==> src/rtl/pipeline_ctrl_if.sv <==
// Pipeline control bus: hazard information flowing from the datapath into the
// stall/flush sequencer, and register enables/flushes flowing back out.
interface pipeline_ctrl_if #(
  parameter int REG_ADDR_W = 5,
  parameter int CNT_W      = 32
);
  // Hazard sources from the ID, EX and MEM stages
  logic [REG_ADDR_W-1:0] id_rs1;
  logic [REG_ADDR_W-1:0] id_rs2;
  logic                  id_use_rs1;
  logic                  id_use_rs2;
  logic [REG_ADDR_W-1:0] ex_rd;
  logic                  ex_is_load;
  logic                  ex_branch_taken;
  logic                  ex_mdu_op;
  logic                  mdu_done;
  logic                  mem_req;
  logic                  dmem_ready;

  // Controls back to the PC, pipeline registers and MDU
  logic                  mdu_start;
  logic                  pc_en;
  logic                  ifid_en;
  logic                  idex_en;
  logic                  exmem_en;
  logic                  memwb_en;
  logic                  ifid_flush;
  logic                  idex_flush;
  logic                  exmem_flush;
  logic                  memwb_flush;
  logic                  mem_fault;
  logic [CNT_W-1:0]      stall_cycles;

  // Datapath side: reports hazards, obeys enables/flushes
  modport master (
    output id_rs1, id_rs2, id_use_rs1, id_use_rs2, ex_rd, ex_is_load,
           ex_branch_taken, ex_mdu_op, mdu_done, mem_req, dmem_ready,
    input  mdu_start, pc_en, ifid_en, idex_en, exmem_en, memwb_en,
           ifid_flush, idex_flush, exmem_flush, memwb_flush,
           mem_fault, stall_cycles
  );

  // Sequencer side: consumes hazards, produces enables/flushes
  modport slave (
    input  id_rs1, id_rs2, id_use_rs1, id_use_rs2, ex_rd, ex_is_load,
           ex_branch_taken, ex_mdu_op, mdu_done, mem_req, dmem_ready,
    output mdu_start, pc_en, ifid_en, idex_en, exmem_en, memwb_en,
           ifid_flush, idex_flush, exmem_flush, memwb_flush,
           mem_fault, stall_cycles
  );
endinterface

==> src/rtl/pipeline_ctrl.sv <==
// Central stall/flush sequencer for the 5-stage pipeline. Resolves load-use
// hazards, taken-branch redirects, multi-cycle MDU ops and data-memory wait
// states. Flushes are ORed into each register's reset, so they beat enables.
module pipeline_ctrl #(
  parameter int unsigned MEM_TIMEOUT = 64,
  parameter int          CNT_W       = 32,
  parameter int          REG_ADDR_W  = 5
) (
  input  logic           clk,
  input  logic           reset,
  pipeline_ctrl_if.slave bus
);

  typedef enum logic [1:0] {RUN, MEM_WAIT, MDU_WAIT, FAULT} state_e;

  localparam logic [15:0]      TIMEOUT = 16'(MEM_TIMEOUT);
  localparam logic [CNT_W-1:0] CNT_MAX = '1;

  state_e           state_q, state_d;
  logic [15:0]      wait_cnt_q, wait_cnt_d;
  logic [CNT_W-1:0] stall_cycles_q, stall_cycles_d;
  logic             mem_fault_q, mem_fault_d;

  logic [REG_ADDR_W-1:0] id_rs1, id_rs2, ex_rd;
  logic load_use, mem_stall, mdu_stall;

  logic pc_en, ifid_en, idex_en, exmem_en, memwb_en;
  logic ifid_flush, idex_flush, exmem_flush, memwb_flush;
  logic mdu_start;

  assign id_rs1 = bus.id_rs1;
  assign id_rs2 = bus.id_rs2;
  assign ex_rd  = bus.ex_rd;

  // x0 is never a real dependency, so a load to x0 never stalls the consumer
  assign load_use  = bus.ex_is_load && (ex_rd != '0) &&
                     ((bus.id_use_rs1 && (id_rs1 == ex_rd)) ||
                      (bus.id_use_rs2 && (id_rs2 == ex_rd)));
  assign mem_stall = bus.mem_req && !bus.dmem_ready;
  assign mdu_stall = bus.ex_mdu_op && !bus.mdu_done;

  // State register plus timeout counter, stall counter and sticky fault flag
  always_ff @(posedge clk) begin
    if (reset) begin
      state_q        <= RUN;
      wait_cnt_q     <= '0;
      stall_cycles_q <= '0;
      mem_fault_q    <= 1'b0;
    end else begin
      state_q        <= state_d;
      wait_cnt_q     <= wait_cnt_d;
      stall_cycles_q <= stall_cycles_d;
      mem_fault_q    <= mem_fault_d;
    end
  end

  // Next-state: the timeout counter counts consecutive stalled memory cycles,
  // including the RUN cycle that first saw the stall, and faults on the edge
  // where that count reaches MEM_TIMEOUT
  always_comb begin
    state_d     = state_q;
    wait_cnt_d  = wait_cnt_q;
    mem_fault_d = mem_fault_q;
    case (state_q)
      RUN: begin
        if (mem_stall) begin
          if (TIMEOUT <= 16'd1) begin
            state_d     = FAULT;
            mem_fault_d = 1'b1;
            wait_cnt_d  = '0;
          end else begin
            state_d    = MEM_WAIT;
            wait_cnt_d = 16'd1;
          end
        end else if (mdu_stall) begin
          state_d = MDU_WAIT;
        end
      end
      MEM_WAIT: begin
        if (!mem_stall) begin
          state_d    = RUN;
          wait_cnt_d = '0;
        end else if ((wait_cnt_q + 16'd1) >= TIMEOUT) begin
          state_d     = FAULT;
          mem_fault_d = 1'b1;
          wait_cnt_d  = '0;
        end else begin
          wait_cnt_d = wait_cnt_q + 16'd1;
        end
      end
      MDU_WAIT: begin
        if (bus.mdu_done) state_d = RUN;
      end
      FAULT: begin
        state_d = FAULT;
      end
      default: begin
        state_d = RUN;
      end
    endcase
  end

  // Output decode: reset bubbles everything, otherwise first matching hazard wins
  always_comb begin
    pc_en       = 1'b1;
    ifid_en     = 1'b1;
    idex_en     = 1'b1;
    exmem_en    = 1'b1;
    memwb_en    = 1'b1;
    ifid_flush  = 1'b0;
    idex_flush  = 1'b0;
    exmem_flush = 1'b0;
    memwb_flush = 1'b0;
    mdu_start   = 1'b0;
    if (reset) begin
      pc_en       = 1'b0;
      ifid_en     = 1'b0;
      idex_en     = 1'b0;
      exmem_en    = 1'b0;
      memwb_en    = 1'b0;
      ifid_flush  = 1'b1;
      idex_flush  = 1'b1;
      exmem_flush = 1'b1;
      memwb_flush = 1'b1;
    end else if (state_q == FAULT) begin
      pc_en    = 1'b0;
      ifid_en  = 1'b0;
      idex_en  = 1'b0;
      exmem_en = 1'b0;
      memwb_en = 1'b0;
    end else begin
      mdu_start = (state_q == RUN) && bus.ex_mdu_op && !mem_stall;
      if (mem_stall) begin
        pc_en       = 1'b0;
        ifid_en     = 1'b0;
        idex_en     = 1'b0;
        exmem_en    = 1'b0;
        memwb_flush = 1'b1;
      end else if (mdu_stall) begin
        pc_en       = 1'b0;
        ifid_en     = 1'b0;
        idex_en     = 1'b0;
        exmem_flush = 1'b1;
      end else if (bus.ex_branch_taken) begin
        ifid_flush = 1'b1;
        idex_flush = 1'b1;
      end else if (load_use) begin
        pc_en      = 1'b0;
        ifid_en    = 1'b0;
        idex_flush = 1'b1;
      end
    end
  end

  // Saturating count of cycles in which the PC is held
  always_comb begin
    stall_cycles_d = stall_cycles_q;
    if (!pc_en && (stall_cycles_q != CNT_MAX)) begin
      stall_cycles_d = stall_cycles_q + CNT_W'(1);
    end
  end

  assign bus.pc_en        = pc_en;
  assign bus.ifid_en      = ifid_en;
  assign bus.idex_en      = idex_en;
  assign bus.exmem_en     = exmem_en;
  assign bus.memwb_en     = memwb_en;
  assign bus.ifid_flush   = ifid_flush;
  assign bus.idex_flush   = idex_flush;
  assign bus.exmem_flush  = exmem_flush;
  assign bus.memwb_flush  = memwb_flush;
  assign bus.mdu_start    = mdu_start;
  assign bus.mem_fault    = mem_fault_q;
  assign bus.stall_cycles = stall_cycles_q;

endmodule
==> src/flat_wrapper.sv <==
// flat-port wrapper written by rule: the top's interface ports become plain ports
module pipeline_ctrl_flat 
#(
  parameter int unsigned MEM_TIMEOUT = 64,
  parameter int          CNT_W       = 32,
  parameter int          REG_ADDR_W  = 5
)
  (clk, reset, bus_id_rs1, bus_id_rs2, bus_id_use_rs1, bus_id_use_rs2, bus_ex_rd, bus_ex_is_load, bus_ex_branch_taken, bus_ex_mdu_op, bus_mdu_done, bus_mem_req, bus_dmem_ready, bus_mdu_start, bus_pc_en, bus_ifid_en, bus_idex_en, bus_exmem_en, bus_memwb_en, bus_ifid_flush, bus_idex_flush, bus_exmem_flush, bus_memwb_flush, bus_mem_fault, bus_stall_cycles);
  pipeline_ctrl_if #(.REG_ADDR_W(REG_ADDR_W), .CNT_W(CNT_W)) bus_i ();
  input  logic clk;
  input  logic reset;
  input wire logic [$bits(bus_i.id_rs1)-1:0] bus_id_rs1;
  input wire logic [$bits(bus_i.id_rs2)-1:0] bus_id_rs2;
  input wire logic [$bits(bus_i.id_use_rs1)-1:0] bus_id_use_rs1;
  input wire logic [$bits(bus_i.id_use_rs2)-1:0] bus_id_use_rs2;
  input wire logic [$bits(bus_i.ex_rd)-1:0] bus_ex_rd;
  input wire logic [$bits(bus_i.ex_is_load)-1:0] bus_ex_is_load;
  input wire logic [$bits(bus_i.ex_branch_taken)-1:0] bus_ex_branch_taken;
  input wire logic [$bits(bus_i.ex_mdu_op)-1:0] bus_ex_mdu_op;
  input wire logic [$bits(bus_i.mdu_done)-1:0] bus_mdu_done;
  input wire logic [$bits(bus_i.mem_req)-1:0] bus_mem_req;
  input wire logic [$bits(bus_i.dmem_ready)-1:0] bus_dmem_ready;
  output wire logic [$bits(bus_i.mdu_start)-1:0] bus_mdu_start;
  output wire logic [$bits(bus_i.pc_en)-1:0] bus_pc_en;
  output wire logic [$bits(bus_i.ifid_en)-1:0] bus_ifid_en;
  output wire logic [$bits(bus_i.idex_en)-1:0] bus_idex_en;
  output wire logic [$bits(bus_i.exmem_en)-1:0] bus_exmem_en;
  output wire logic [$bits(bus_i.memwb_en)-1:0] bus_memwb_en;
  output wire logic [$bits(bus_i.ifid_flush)-1:0] bus_ifid_flush;
  output wire logic [$bits(bus_i.idex_flush)-1:0] bus_idex_flush;
  output wire logic [$bits(bus_i.exmem_flush)-1:0] bus_exmem_flush;
  output wire logic [$bits(bus_i.memwb_flush)-1:0] bus_memwb_flush;
  output wire logic [$bits(bus_i.mem_fault)-1:0] bus_mem_fault;
  output wire logic [$bits(bus_i.stall_cycles)-1:0] bus_stall_cycles;
  assign bus_i.id_rs1 = bus_id_rs1;
  assign bus_i.id_rs2 = bus_id_rs2;
  assign bus_i.id_use_rs1 = bus_id_use_rs1;
  assign bus_i.id_use_rs2 = bus_id_use_rs2;
  assign bus_i.ex_rd = bus_ex_rd;
  assign bus_i.ex_is_load = bus_ex_is_load;
  assign bus_i.ex_branch_taken = bus_ex_branch_taken;
  assign bus_i.ex_mdu_op = bus_ex_mdu_op;
  assign bus_i.mdu_done = bus_mdu_done;
  assign bus_i.mem_req = bus_mem_req;
  assign bus_i.dmem_ready = bus_dmem_ready;
  assign bus_mdu_start = bus_i.mdu_start;
  assign bus_pc_en = bus_i.pc_en;
  assign bus_ifid_en = bus_i.ifid_en;
  assign bus_idex_en = bus_i.idex_en;
  assign bus_exmem_en = bus_i.exmem_en;
  assign bus_memwb_en = bus_i.memwb_en;
  assign bus_ifid_flush = bus_i.ifid_flush;
  assign bus_idex_flush = bus_i.idex_flush;
  assign bus_exmem_flush = bus_i.exmem_flush;
  assign bus_memwb_flush = bus_i.memwb_flush;
  assign bus_mem_fault = bus_i.mem_fault;
  assign bus_stall_cycles = bus_i.stall_cycles;
  pipeline_ctrl #(.MEM_TIMEOUT(MEM_TIMEOUT), .CNT_W(CNT_W), .REG_ADDR_W(REG_ADDR_W)) u_core (.clk(clk), .reset(reset), .bus(bus_i));
endmodule
==> config.mk <==
export PLATFORM = ihp-sg13g2
export DESIGN_NAME = pipeline_ctrl_flat
export DESIGN_NICKNAME = d
export VERILOG_FILES = /design/src/rtl/pipeline_ctrl_if.sv /design/src/rtl/pipeline_ctrl.sv /design/src/flat_wrapper.sv
export SDC_FILE = /design/constraint.sdc
export NUM_CORES = 1
export LEC_CHECK = 0
export ABC_AREA = 1
export BUFFER_PORTS_ARGS = -buffer_cell sg13g2_buf_2
export CORE_MARGIN = 22
export CORE_UTILIZATION = 51
export CTS_BUF_LIST = sg13g2_buf_8
export CTS_CLUSTER_SIZE = 7
export DETAILED_ROUTE_END_ITERATION = 16
export PLACE_DENSITY = 0.79
export SETUP_SLACK_MARGIN = 0.2
export SLEW_MARGIN = 10
export SYNTH_ARGS = -nofsm -noshare
export SYNTH_HDL_FRONTEND = slang
export SYNTH_SLANG_ARGS = --single-unit
export TNS_END_PERCENT = 10
==> constraint.sdc <==
create_clock -name clk -period 1.7 [get_ports clk]
set_clock_uncertainty 0.05 [all_clocks]
set_input_delay 0.085 -clock clk [delete_from_list [all_inputs] [get_ports clk]]
set_output_delay 0.085 -clock clk [all_outputs]
set_load 0.005 [all_outputs]
==> out/qor.csv, run 1 <==
stage,metric,value,unit
run_status,status,finished clean,
sta,min_period,1450,ps
global_routing,grt_pass1_wl,14.4,mm
critical_path,slowest_stage,dfrbpq_2,
clock_tree,cts.clk_slew.worst_paths,30,ps
sta,hold_viol_final,0,
final_layout,num-fill-cells,444,
floorplanning,dieArea,19100,sq um
sta,setup-violations-final,0,
critical_path,rr_worst_depth,12,
floorplanning,ios,68,
final_layout,syn_to_final_growth,30.9,%
drt,wl_per_cell,19.2,microns
drt,wirelength,9.35,mm
drt,drc_errors,0,
sta,max_slew_margin,90.0,%
synthesis,postSynthAreaPerCell,13.4,sq um
synthesis,synth_flop_cell,dfrbpq_1,
final_layout,drive_above_1_share,25.7,%
clock_tree,cts_buffers,9,
global_routing,overflow,0,
final_layout,final_nets,506,
drt,drt-metal2-wl,5.38,mm
sta,worstMarginPinSlew,251,ps
clock_tree,clock-sinks,41,
drt,first_pass_iters,4,
global_routing,antenna_found_initial,0,
final_layout,seq_area,2030,sq um
placed_design,dpl.hpwl,7.47,mm
critical_path,crit_arrival,1440,ps
critical_path,path_delay_family,simple AND/OR/NAND/NOR gates,
floorplanning,rows,24,
critical_path,path_max_fanout,6,
sta,whs,38.9,ps
final_layout,n_antenna_cell,0,
floorplanning,core_area,8530,sq um
clock_tree,cts-root-buf,buf_8,
power,powerDensity,389,nW/um^2
critical_path,cp-start-kind,flip-flop,
hold_path,hold_path.class,in2reg,
floorplanning,dieHeight,138,microns
drt,wl_metal4,375,microns
global_routing,grt_pass1_vias,2364,
clock_tree,cts_tree,built,
placed_design,gp_congestion,0.510,
sta,final.period_utilization,85.3,%
drt,vias,2502,
synthesis,yosys_warnings,1,
critical_path,end_kind,flip-flop,
drt,ant_nets,0,
clock_tree,clk_latency,170,ps
floorplanning,chipWidth,138,microns
sta,fanout_violations,0,
flow_run,drv_cap,0,
floorplanning,start_util,53.2,%
critical_path,crit_buf_inv,4,
global_routing,grt_usage,6.58,%
drt,metal3_wirelength,3.58,mm
global_routing,grt_max_degree,9,
critical_path,r2r_start,u_core.bus.stall_cycles[10],
floorplanning,tapCellCount,0,
critical_path,cp_slowest_stage_delay,220,ps
critical_path,worstSetupPathType,reg2reg,
clock_tree,clockBufferDepth,2,
critical_path,path_depth,12,
sta,max_freq,0.690,GHz
critical_path,worst_ep_required_time,1690,ps
synthesis,seq_area_frac_synth,44.2,%
sta,final_max_slew_viol_count,0,
hold_path,worstHoldStart,reset,
drt,vias_per_cell,5.15,
drt,drtIter0Drc,108,
power,leakage,190,nW
hold_path,hold_depth,2,
sta,fin_tns_setup,0,ps
synthesis,ys_seq_elements,41,
synthesis,ys_types,31,
critical_path,crit_chain,nand2_1 > inv_1 > nand2b_1 > nor3_2 > nand3_1 > nor3_2 > inv_2 > nand2_2 > buf_8 > buf_1 > nand2_1 > a21oi_1,
synthesis,synth_cells,339,
critical_path,startpoint,u_core.bus.stall_cycles[10],
placed_design,io_buffers,67,
clock_tree,htree_levels,3,
power,peakVddDrop,4.76,mV
final_layout,multi_input_area,2160,sq um
sta,rsz0062_at_grt,yes,
synthesis,syn_area,4540,sq um
-- per-stage QoR --
stage | area [sq um] | util [%] | std cells | worst slack [ps] | power (W)
after CTS | 5760 | 67.4 | 470 | 189 | 0.00231
after global routing | 5950 | 69.7 | 486 | 142 | 0.00240
after detailed placement | 5440 | 63.8 | 450 | 87.8 | 0.00164
after global placement | 5440 | 63.8 | 450 | 216 | 0.00163
final | 5950 | 69.7 | 486 | 251 | 0.00231
after floorplan | 4830 | - | 379 | 402 | 0.00155
-- worst paths after layout --
check | end | slack (ps)
min | u_core.bus.stall_cycles[29] | 40
max | u_core.bus.stall_cycles[10] | 250
max reg2reg | u_core.bus.stall_cycles[10] | 250
min reg2reg | u_core.bus.mem_fault | 250
-- Yosys cell counts, types with 4 or more instances --
| cell type | count | area share, % |
|---|---|---|
| nor2_2 | 4 | 0.96 |
| dfrbpq_1 | 41 | 44 |
| nor3_2 | 5 | 1.8 |
| nand3_1 | 21 | 4.2 |
| nand2_1 | 61 | 9.7 |
| inv_2 | 4 | 0.64 |
| xor2_1 | 4 | 1.3 |
| nand2b_1 | 6 | 1.2 |
| nor3_1 | 21 | 4.2 |
| xnor2_1 | 7 | 2.2 |
| a21oi_1 | 27 | 5.4 |
| inv_1 | 46 | 5.5 |
| nor2b_1 | 7 | 1.4 |
| o21ai_1 | 12 | 2.4 |
| nand2_2 | 7 | 1.7 |
| nand4_1 | 4 | 0.96 |
| nor2_1 | 39 | 6.2 |
-- cell type report --
type	instances	share of cell area, %
Clock buffer	9	3.57
Clock inverter	7	0.641
Inverter	53	5.25
Multi-Input combinational cell	237	36.4
Sequential cell	41	34.1
Tie cell	41	5.00
Timing Repair Buffer	98	15.1
-- report_power, final --
group | internal, W | total [W] | switching, W
registers | 0.00136 | 0.00138 | 0.0000220
clock network | 0.000401 | 0.000662 | 0.000260
logic | 0.000110 | 0.000270 | 0.000160
-- cell usage in the layout (no fill, tap or decap) --
master	synthesis	routed
dfrbpq_2	0	10
a21oi_1	27	27
buf_8	1	12
buf_4	2	2
dfrbpq_1	41	31
nand4_1	4	4
nand2_1	61	59
tiehi	1	41
inv_4	3	3
a221oi_1	2	2
and3_1	1	1
a21o_1	1	1
nand3_1	21	21
and2_1	3	3
xor2_1	4	4
inv_2	4	4
o21ai_1	12	12
nand2_2	7	9
buf_1	3	26
nor2_2	4	6
xnor2_1	7	7
a21oi_2	1	1
nor2_1	39	37
nor3_1	21	19
nand2b_1	6	6
nor2b_2	2	3
buf_2	1	67
nand2b_2	1	1
nor2b_1	7	6
nor3_2	5	7
inv_1	46	53
nor4_1	1	1
-- cell families after synthesis --
group	after synthesis	synth area share, %
XOR/XNOR	11	3.52
other	1	0.160
AND/OR/NAND/NOR	183	34.4
AO/OA/AOI/OAI	43	9.03
flip-flops	41	44.2
buffers and inverters	60	8.71
-- state kept, by name, indices dropped and copies added, names as in the netlist --
name and count:
u_core.bus.stall_cycles 32, u_core.wait_cnt_q 6, u_core.state_q 2, u_core.bus.mem_fault 1
-- worst register-to-register path: stages, from the launching register on --
cell and delay (ps):
dfrbpq_2 220, nand2_1 70, inv_1 40, nand2b_1 80
nor3_2 130, nand3_1 130, nor3_2 140, inv_2 60
nand2_2 90, buf_8 100, buf_1 70, nand2_1 50
a21oi_1 80
-- repair_timing --
action / 4_1_cts / 5_1_grt
cloned: 0 / 0
pin swaps: 3 / 12
hold buffers: 0 / 0
resized for setup: 5 / 18
endpoints found under the setup margin: 16 / 33
hold endpoints to repair: 0 / 0
setup buffers: 4 / 16
-- metal layers --
layer / share of wire, % / global-route usage (%) / up-vias
Metal1: - / - / 1359
Metal2: 58 / 18.4 / 1073
Metal3: 38 / 9.08 / 66
Metal4: 4.0 / 0 / 4
Metal5: 0.22 / 0 / -
Power figures use the tool's default switching activity.
==> inputs of run 2 (changes only) <==
Settings changed: HOLD_SLACK_MARGIN set to 0.05, PLACE_DENSITY 0.79 to not set, PLACE_DENSITY_LB_ADDON set to 0.08.
==> out/qor.csv, run 2 (synthesis gave the netlist of run 1 again) <==
stage,metric,value,unit
final_layout,syn_to_final_growth,31.4,%
power,design_power_total,0.00232,W
clock_tree,cts_tree,built,
placed_design,io_buffers,67,
power,powerDensity,388,nW/um^2
placed_design,placed_cells,451,
clock_tree,clockBufferDepth,2,
global_routing,grt_pass1_wl,15.1,mm
floorplanning,tapCellCount,0,
critical_path,rr_worst_depth,9,
clock_tree,clk_latency,170,ps
drt,vias_per_cell,5.11,
drt,first_pass_iters,4,
critical_path,cp-start-kind,flip-flop,
critical_path,worstSetupPathType,reg2reg,
global_routing,grt_max_degree,9,
floorplanning,ios,68,
critical_path,r2r_start,u_core.bus.stall_cycles[15],
floorplanning,dieHeight,138,microns
clock_tree,cts.clk_slew.worst_paths,30,ps
drt,wl_metal4,246,microns
final_layout,final_nets,512,
floorplanning,dieArea,19100,sq um
global_routing,overflow,0,
critical_path,startpoint,u_core.bus.stall_cycles[15],
drt,drtIter0Drc,106,
sta,final.period_utilization,86.2,%
critical_path,critical_path.endpoint,u_core.bus.stall_cycles[28],
floorplanning,core_area,8530,sq um
sta,setup-violations-final,0,
sta,final_max_slew_viol_count,0,
critical_path,reg2reg_to,u_core.bus.stall_cycles[28],
hold_path,hold_path.class,in2reg,
global_routing,grt_pass1_vias,2453,
drt,ant_nets,0,
floorplanning,rows,24,
sta,hold_viol_final,0,
critical_path,end_kind,flip-flop,
drt,wl_per_cell,19.3,microns
critical_path,regToRegSetupSlack,230,ps
drt,metal3_wirelength,3.97,mm
clock_tree,htree_levels,3,
final_layout,largest_reg_flops,32,
floorplanning,start_util,53.2,%
clock_tree,cts-root-buf,buf_8,
global_routing,grt_usage,6.91,%
sta,min_period,1470,ps
final_layout,n_antenna_cell,0,
floorplanning,chipWidth,138,microns
placed_design,placed_area,5450,sq um
final_layout,final_area,5970,sq um
critical_path,crit_arrival,1470,ps
power,leakage,188,nW
power,peakVddDrop,3.35,mV
drt,vias,2514,
final_layout,num-fill-cells,447,
final_layout,layout_commonest_cell,buf_2,
sta,fin_tns_setup,0,ps
global_routing,antenna_found_initial,0,
placed_design,dpl.hpwl,7.51,mm
final_layout,drive_above_1_share,26.0,%
final_layout,final_cell_count_no_fill,492,
clock_tree,cts_buffers,9,
final_layout,final_cell_mix,"buf_2, nand2_1, inv_1",
sta,max_freq,0.682,GHz
sta,worstMarginPinSlew,243,ps
sta,rsz0062_at_grt,yes,
critical_path,path_max_fanout,5,
sta,max_slew_margin,90.3,%
sta,fanout_violations,0,
flow_run,drv_cap,0,
run_status,status,finished clean,
drt,wirelength,9.48,mm
drt,drt-metal2-wl,5.26,mm
placed_design,gp_congestion,0.549,
clock_tree,clock-sinks,41,
drt,maxUsedRoutingLayer,Metal5,
drt,drc_errors,0,
critical_path,worst_ep_required_time,1710,ps
run 2: cell count changes in the layout (fill, tap and decap cells not counted), moves of 2 or more:
cell / before / now
nand2_1: 59 / 61
buf_1: 26 / 31
buf_2: 67 / 70
nand2_2: 9 / 7
buf_8: 12 / 10
inv_2: 4 / 6
inv_1: 53 / 51
run 2: through the flow:
| stage | worst slack, ps | hold WS, ps | util (%) |
|---|---|---|---|
| final | 235 | 105 | 69.9 |
| after global routing | 153 | 120 | 69.9 |
| after CTS | 201 | 96.2 | 67.9 |
| after detailed placement | 70.3 | 237 | 63.8 |
| after global placement | 117 | 230 | 63.8 |
| after floorplan | 402 | 187 | - |
run 2: critical path, cell delays in order (launching register included):
cell and delay [ps]:
dfrbpq_1 230, nand3_1 150, nor3_2 120, nand3_1 160, buf_1 110, nor2_1 130
nor2b_2 170, buf_1 100, xnor2_1 90, nor2_1 40
run 2: where the power goes:
group / switching [W] / internal (W)
combinational: 0.000158 / 0.000107
clock: 0.000268 / 0.000401
sequential: 0.0000226 / 0.00136
total: 0.000448 / 0.00187
run 2: how the worst min path moves through the flow:
stage / cells past startpoint / to / start / slack (ps)
3_3_place_gp: 2 / u_core.wait_cnt_q[1] / u_core.wait_cnt_q[1] / 230
6_report: 4 / u_core.state_q[0] / bus_dmem_ready / 100
3_5_place_dp: 2 / u_core.bus.stall_cycles[28] / reset / 240
5_1_grt: 4 / u_core.state_q[0] / bus_dmem_ready / 120
2_1_floorplan: 1 / bus_mdu_start / bus_ex_mdu_op / 190
4_1_cts: 4 / u_core.state_q[0] / bus_dmem_ready / 100
run 2: metal layers:
layer   vias up  track usage [%]
Metal2     1088             18.1
Metal5        -                0
Metal3       55             10.4
Metal1     1369                -
Metal4        2            0.170
run 2: area by class of cell:
cell class	count	area (sq um)	area share [%]
timing repair buffer	104	914	15.3
sequential	41	2030	34.0
inverter	53	316	5.29
clock inverter	7	38.1	0.639
tie	41	298	4.99
clock buffer	9	212	3.56
multi-input combinational	237	2160	36.2
run 2: what timing repair did:
item / in CTS / in global routing
gates cloned: 0 / 0
endpoints found under the setup margin: 28 / 34
gates resized for setup: 6 / 21
hold endpoints to repair: 1 / 0
hold buffers: 1 / 0
pin swaps: 4 / 12
setup buffers: 8 / 16
==> inputs of run 3 (changes only) <==
Clock period 1.7 ns to 1.55 ns, I/O delays scaled along.
==> out/qor.csv, run 3 (synthesis gave the netlist of run 1 again) <==
stage,metric,value,unit
hold_path,hold_path_end,u_core.state_q[0],
critical_path,path_max_fanout,4,
drt,ant_nets,0,
power,peakVddDrop,6.28,mV
floorplanning,ios,68,
critical_path,slowest_stage,nor3_1,
critical_path,cp-start-kind,flip-flop,
critical_path,worst_path_most_repeated_cell,nand2_1,
drt,wl_per_cell,19.9,microns
final_layout,num-fill-cells,431,
power,powerDensity,418,nW/um^2
placed_design,io_buffers,67,
sta,min_period,1460,ps
floorplanning,core_area,8530,sq um
final_layout,final_nets,525,
drt,drtIter0Drc,130,
hold_path,hold_depth,4,
clock_tree,cts_tree,built,
final_layout,seq_area,2020,sq um
drt,vias,2556,
critical_path,crit_chain,nand3_1 > buf_1 > nor3_1 > nand2_1 > nor2b_1 > nand3_1 > nand2_1 > nand2_1 > nor2_1,
final_layout,n_antenna_cell,0,
global_routing,grt_max_degree,9,
sta,worstMarginPinSlew,271,ps
power,leakage,181,nW
clock_tree,clk_latency,170,ps
global_routing,overflow,0,
final_layout,multi_input_area,2180,sq um
sta,final_max_slew_viol_count,0,
clock_tree,cts_buffers,9,
placed_design,placed_cells,460,
final_layout,final_cell_count_no_fill,505,
power,design_power_total,0.00255,W
placed_design,gp_congestion,0.548,
run_status,status,finished clean,
final_layout,layout_commonest_cell,buf_2,
global_routing,grt_pass1_wl,15.7,mm
global_routing,antenna_found_initial,0,
sta,final.period_utilization,94.5,%
global_routing,grt_pass1_vias,2547,
flow_run,drv_cap,0,
floorplanning,dieArea,19100,sq um
sta,fanout_violations,0,
drt,drc_errors,0,
drt,wirelength,10.1,mm
sta,hold_viol_final,0,
sta,max_slew_margin,89.2,%
placed_design,dpl.hpwl,7.82,mm
final_layout,drive_above_1_share,25.3,%
sta,setup-violations-final,0,
floorplanning,dieHeight,138,microns
hold_path,worstHoldStart,bus_dmem_ready,
critical_path,worstSetupPathType,reg2reg,
critical_path,rr_worst_depth,9,
sta,whs,94.7,ps
clock_tree,clock-sinks,41,
global_routing,grt_usage,7.22,%
final_layout,syn_to_final_growth,34.2,%
critical_path,end_kind,flip-flop,
critical_path,worst_ep_required_time,1550,ps
final_layout,final_util,71.4,%
critical_path,cp_slowest_stage_delay,250,ps
critical_path,r2r_start,u_core.bus.stall_cycles[6],
floorplanning,rows,24,
drt,first_pass_iters,4,
final_layout,largest_reg_flops,32,
floorplanning,tapCellCount,0,
final_layout,final_cell_mix,"buf_2, nand2_1, inv_1",
clock_tree,htree_levels,3,
hold_path,hold_path.class,in2reg,
clock_tree,cts-root-buf,buf_8,
floorplanning,chipWidth,138,microns
drt,vias_per_cell,5.06,
floorplanning,start_util,53.2,%
critical_path,regToRegSetupSlack,90,ps
clock_tree,cts.clk_slew.worst_paths,30,ps
clock_tree,clockBufferDepth,2,
critical_path,crit_arrival,1460,ps
sta,fin_tns_setup,0,ps
critical_path,reg2reg_to,u_core.bus.stall_cycles[27],
sta,max_freq,0.683,GHz
sta,rsz0062_at_grt,yes,
-- run 3: where the power goes --
part | internal [W] | total (W) | switching, W
sequential | 0.00149 | 0.00151 | 0.0000237
combinational | 0.000122 | 0.000297 | 0.000175
clock | 0.000440 | 0.000738 | 0.000298
-- run 3: worst max-delay path by stage --
| stage | from | to | slack, ps | cells after the start |
|---|---|---|---|---|
| after global routing | u_core.bus.stall_cycles[6] | u_core.bus.stall_cycles[27] | -30 | 9 |
| final | u_core.bus.stall_cycles[6] | u_core.bus.stall_cycles[27] | 90 | 9 |
| after CTS | u_core.bus.stall_cycles[0] | u_core.bus.stall_cycles[13] | 120 | 13 |
| after global placement | bus_ex_rd[4] | u_core.bus.stall_cycles[3] | 90 | 15 |
| after floorplan | u_core.bus.stall_cycles[15] | u_core.bus.stall_cycles[25] | 250 | 10 |
| after detailed placement | u_core.bus.stall_cycles[0] | u_core.bus.stall_cycles[1] | 10 | 12 |
-- run 3: cell type report --
type / instances / share of cell area, %
flip-flops and latches: 41 / 33.1
clock buffers: 9 / 3.48
clock inverters: 7 / 0.625
repair buffers: 117 / 17.0
multi-input cells: 237 / 35.8
tie cells: 41 / 4.88
inverters: 53 / 5.12
-- run 3: per-layer routing --
| layer | GRT usage (%) | routed length [microns] | up-vias |
|---|---|---|---|
| Metal3 | 10.7 | 4220 | 77 |
| Metal1 | - | - | 1395 |
| Metal5 | 0 | 0 | - |
| Metal4 | 0.388 | 468 | 0 |
| Metal2 | 18.8 | 5370 | 1084 |
-- run 3: worst max-delay path, delay by kind of cell (launching register included) --
kind	cells	cell delay [ps]
flip-flops	1	210
buffers and inverters	1	130
AND/OR/NAND/NOR	8	950
-- run 3: metrics by stage --
stage / setup slack, ps / instance area, sq um
floorplan: 252 / 4830
global placement: 93.5 / 5520
detailed placement: 10.7 / 5520
CTS: 121 / 5980
global route: -31.0 / 6100
finish: 85.5 / 6100
-- run 3: what timing repair did --
item	4_1_cts	5_1_grt
gates cloned	0	0
pin swaps	9	14
hold buffers	1	0
endpoints found under the hold margin	3	0
endpoints found under the setup margin	28	38
setup buffers	16	12
resized for setup	18	5
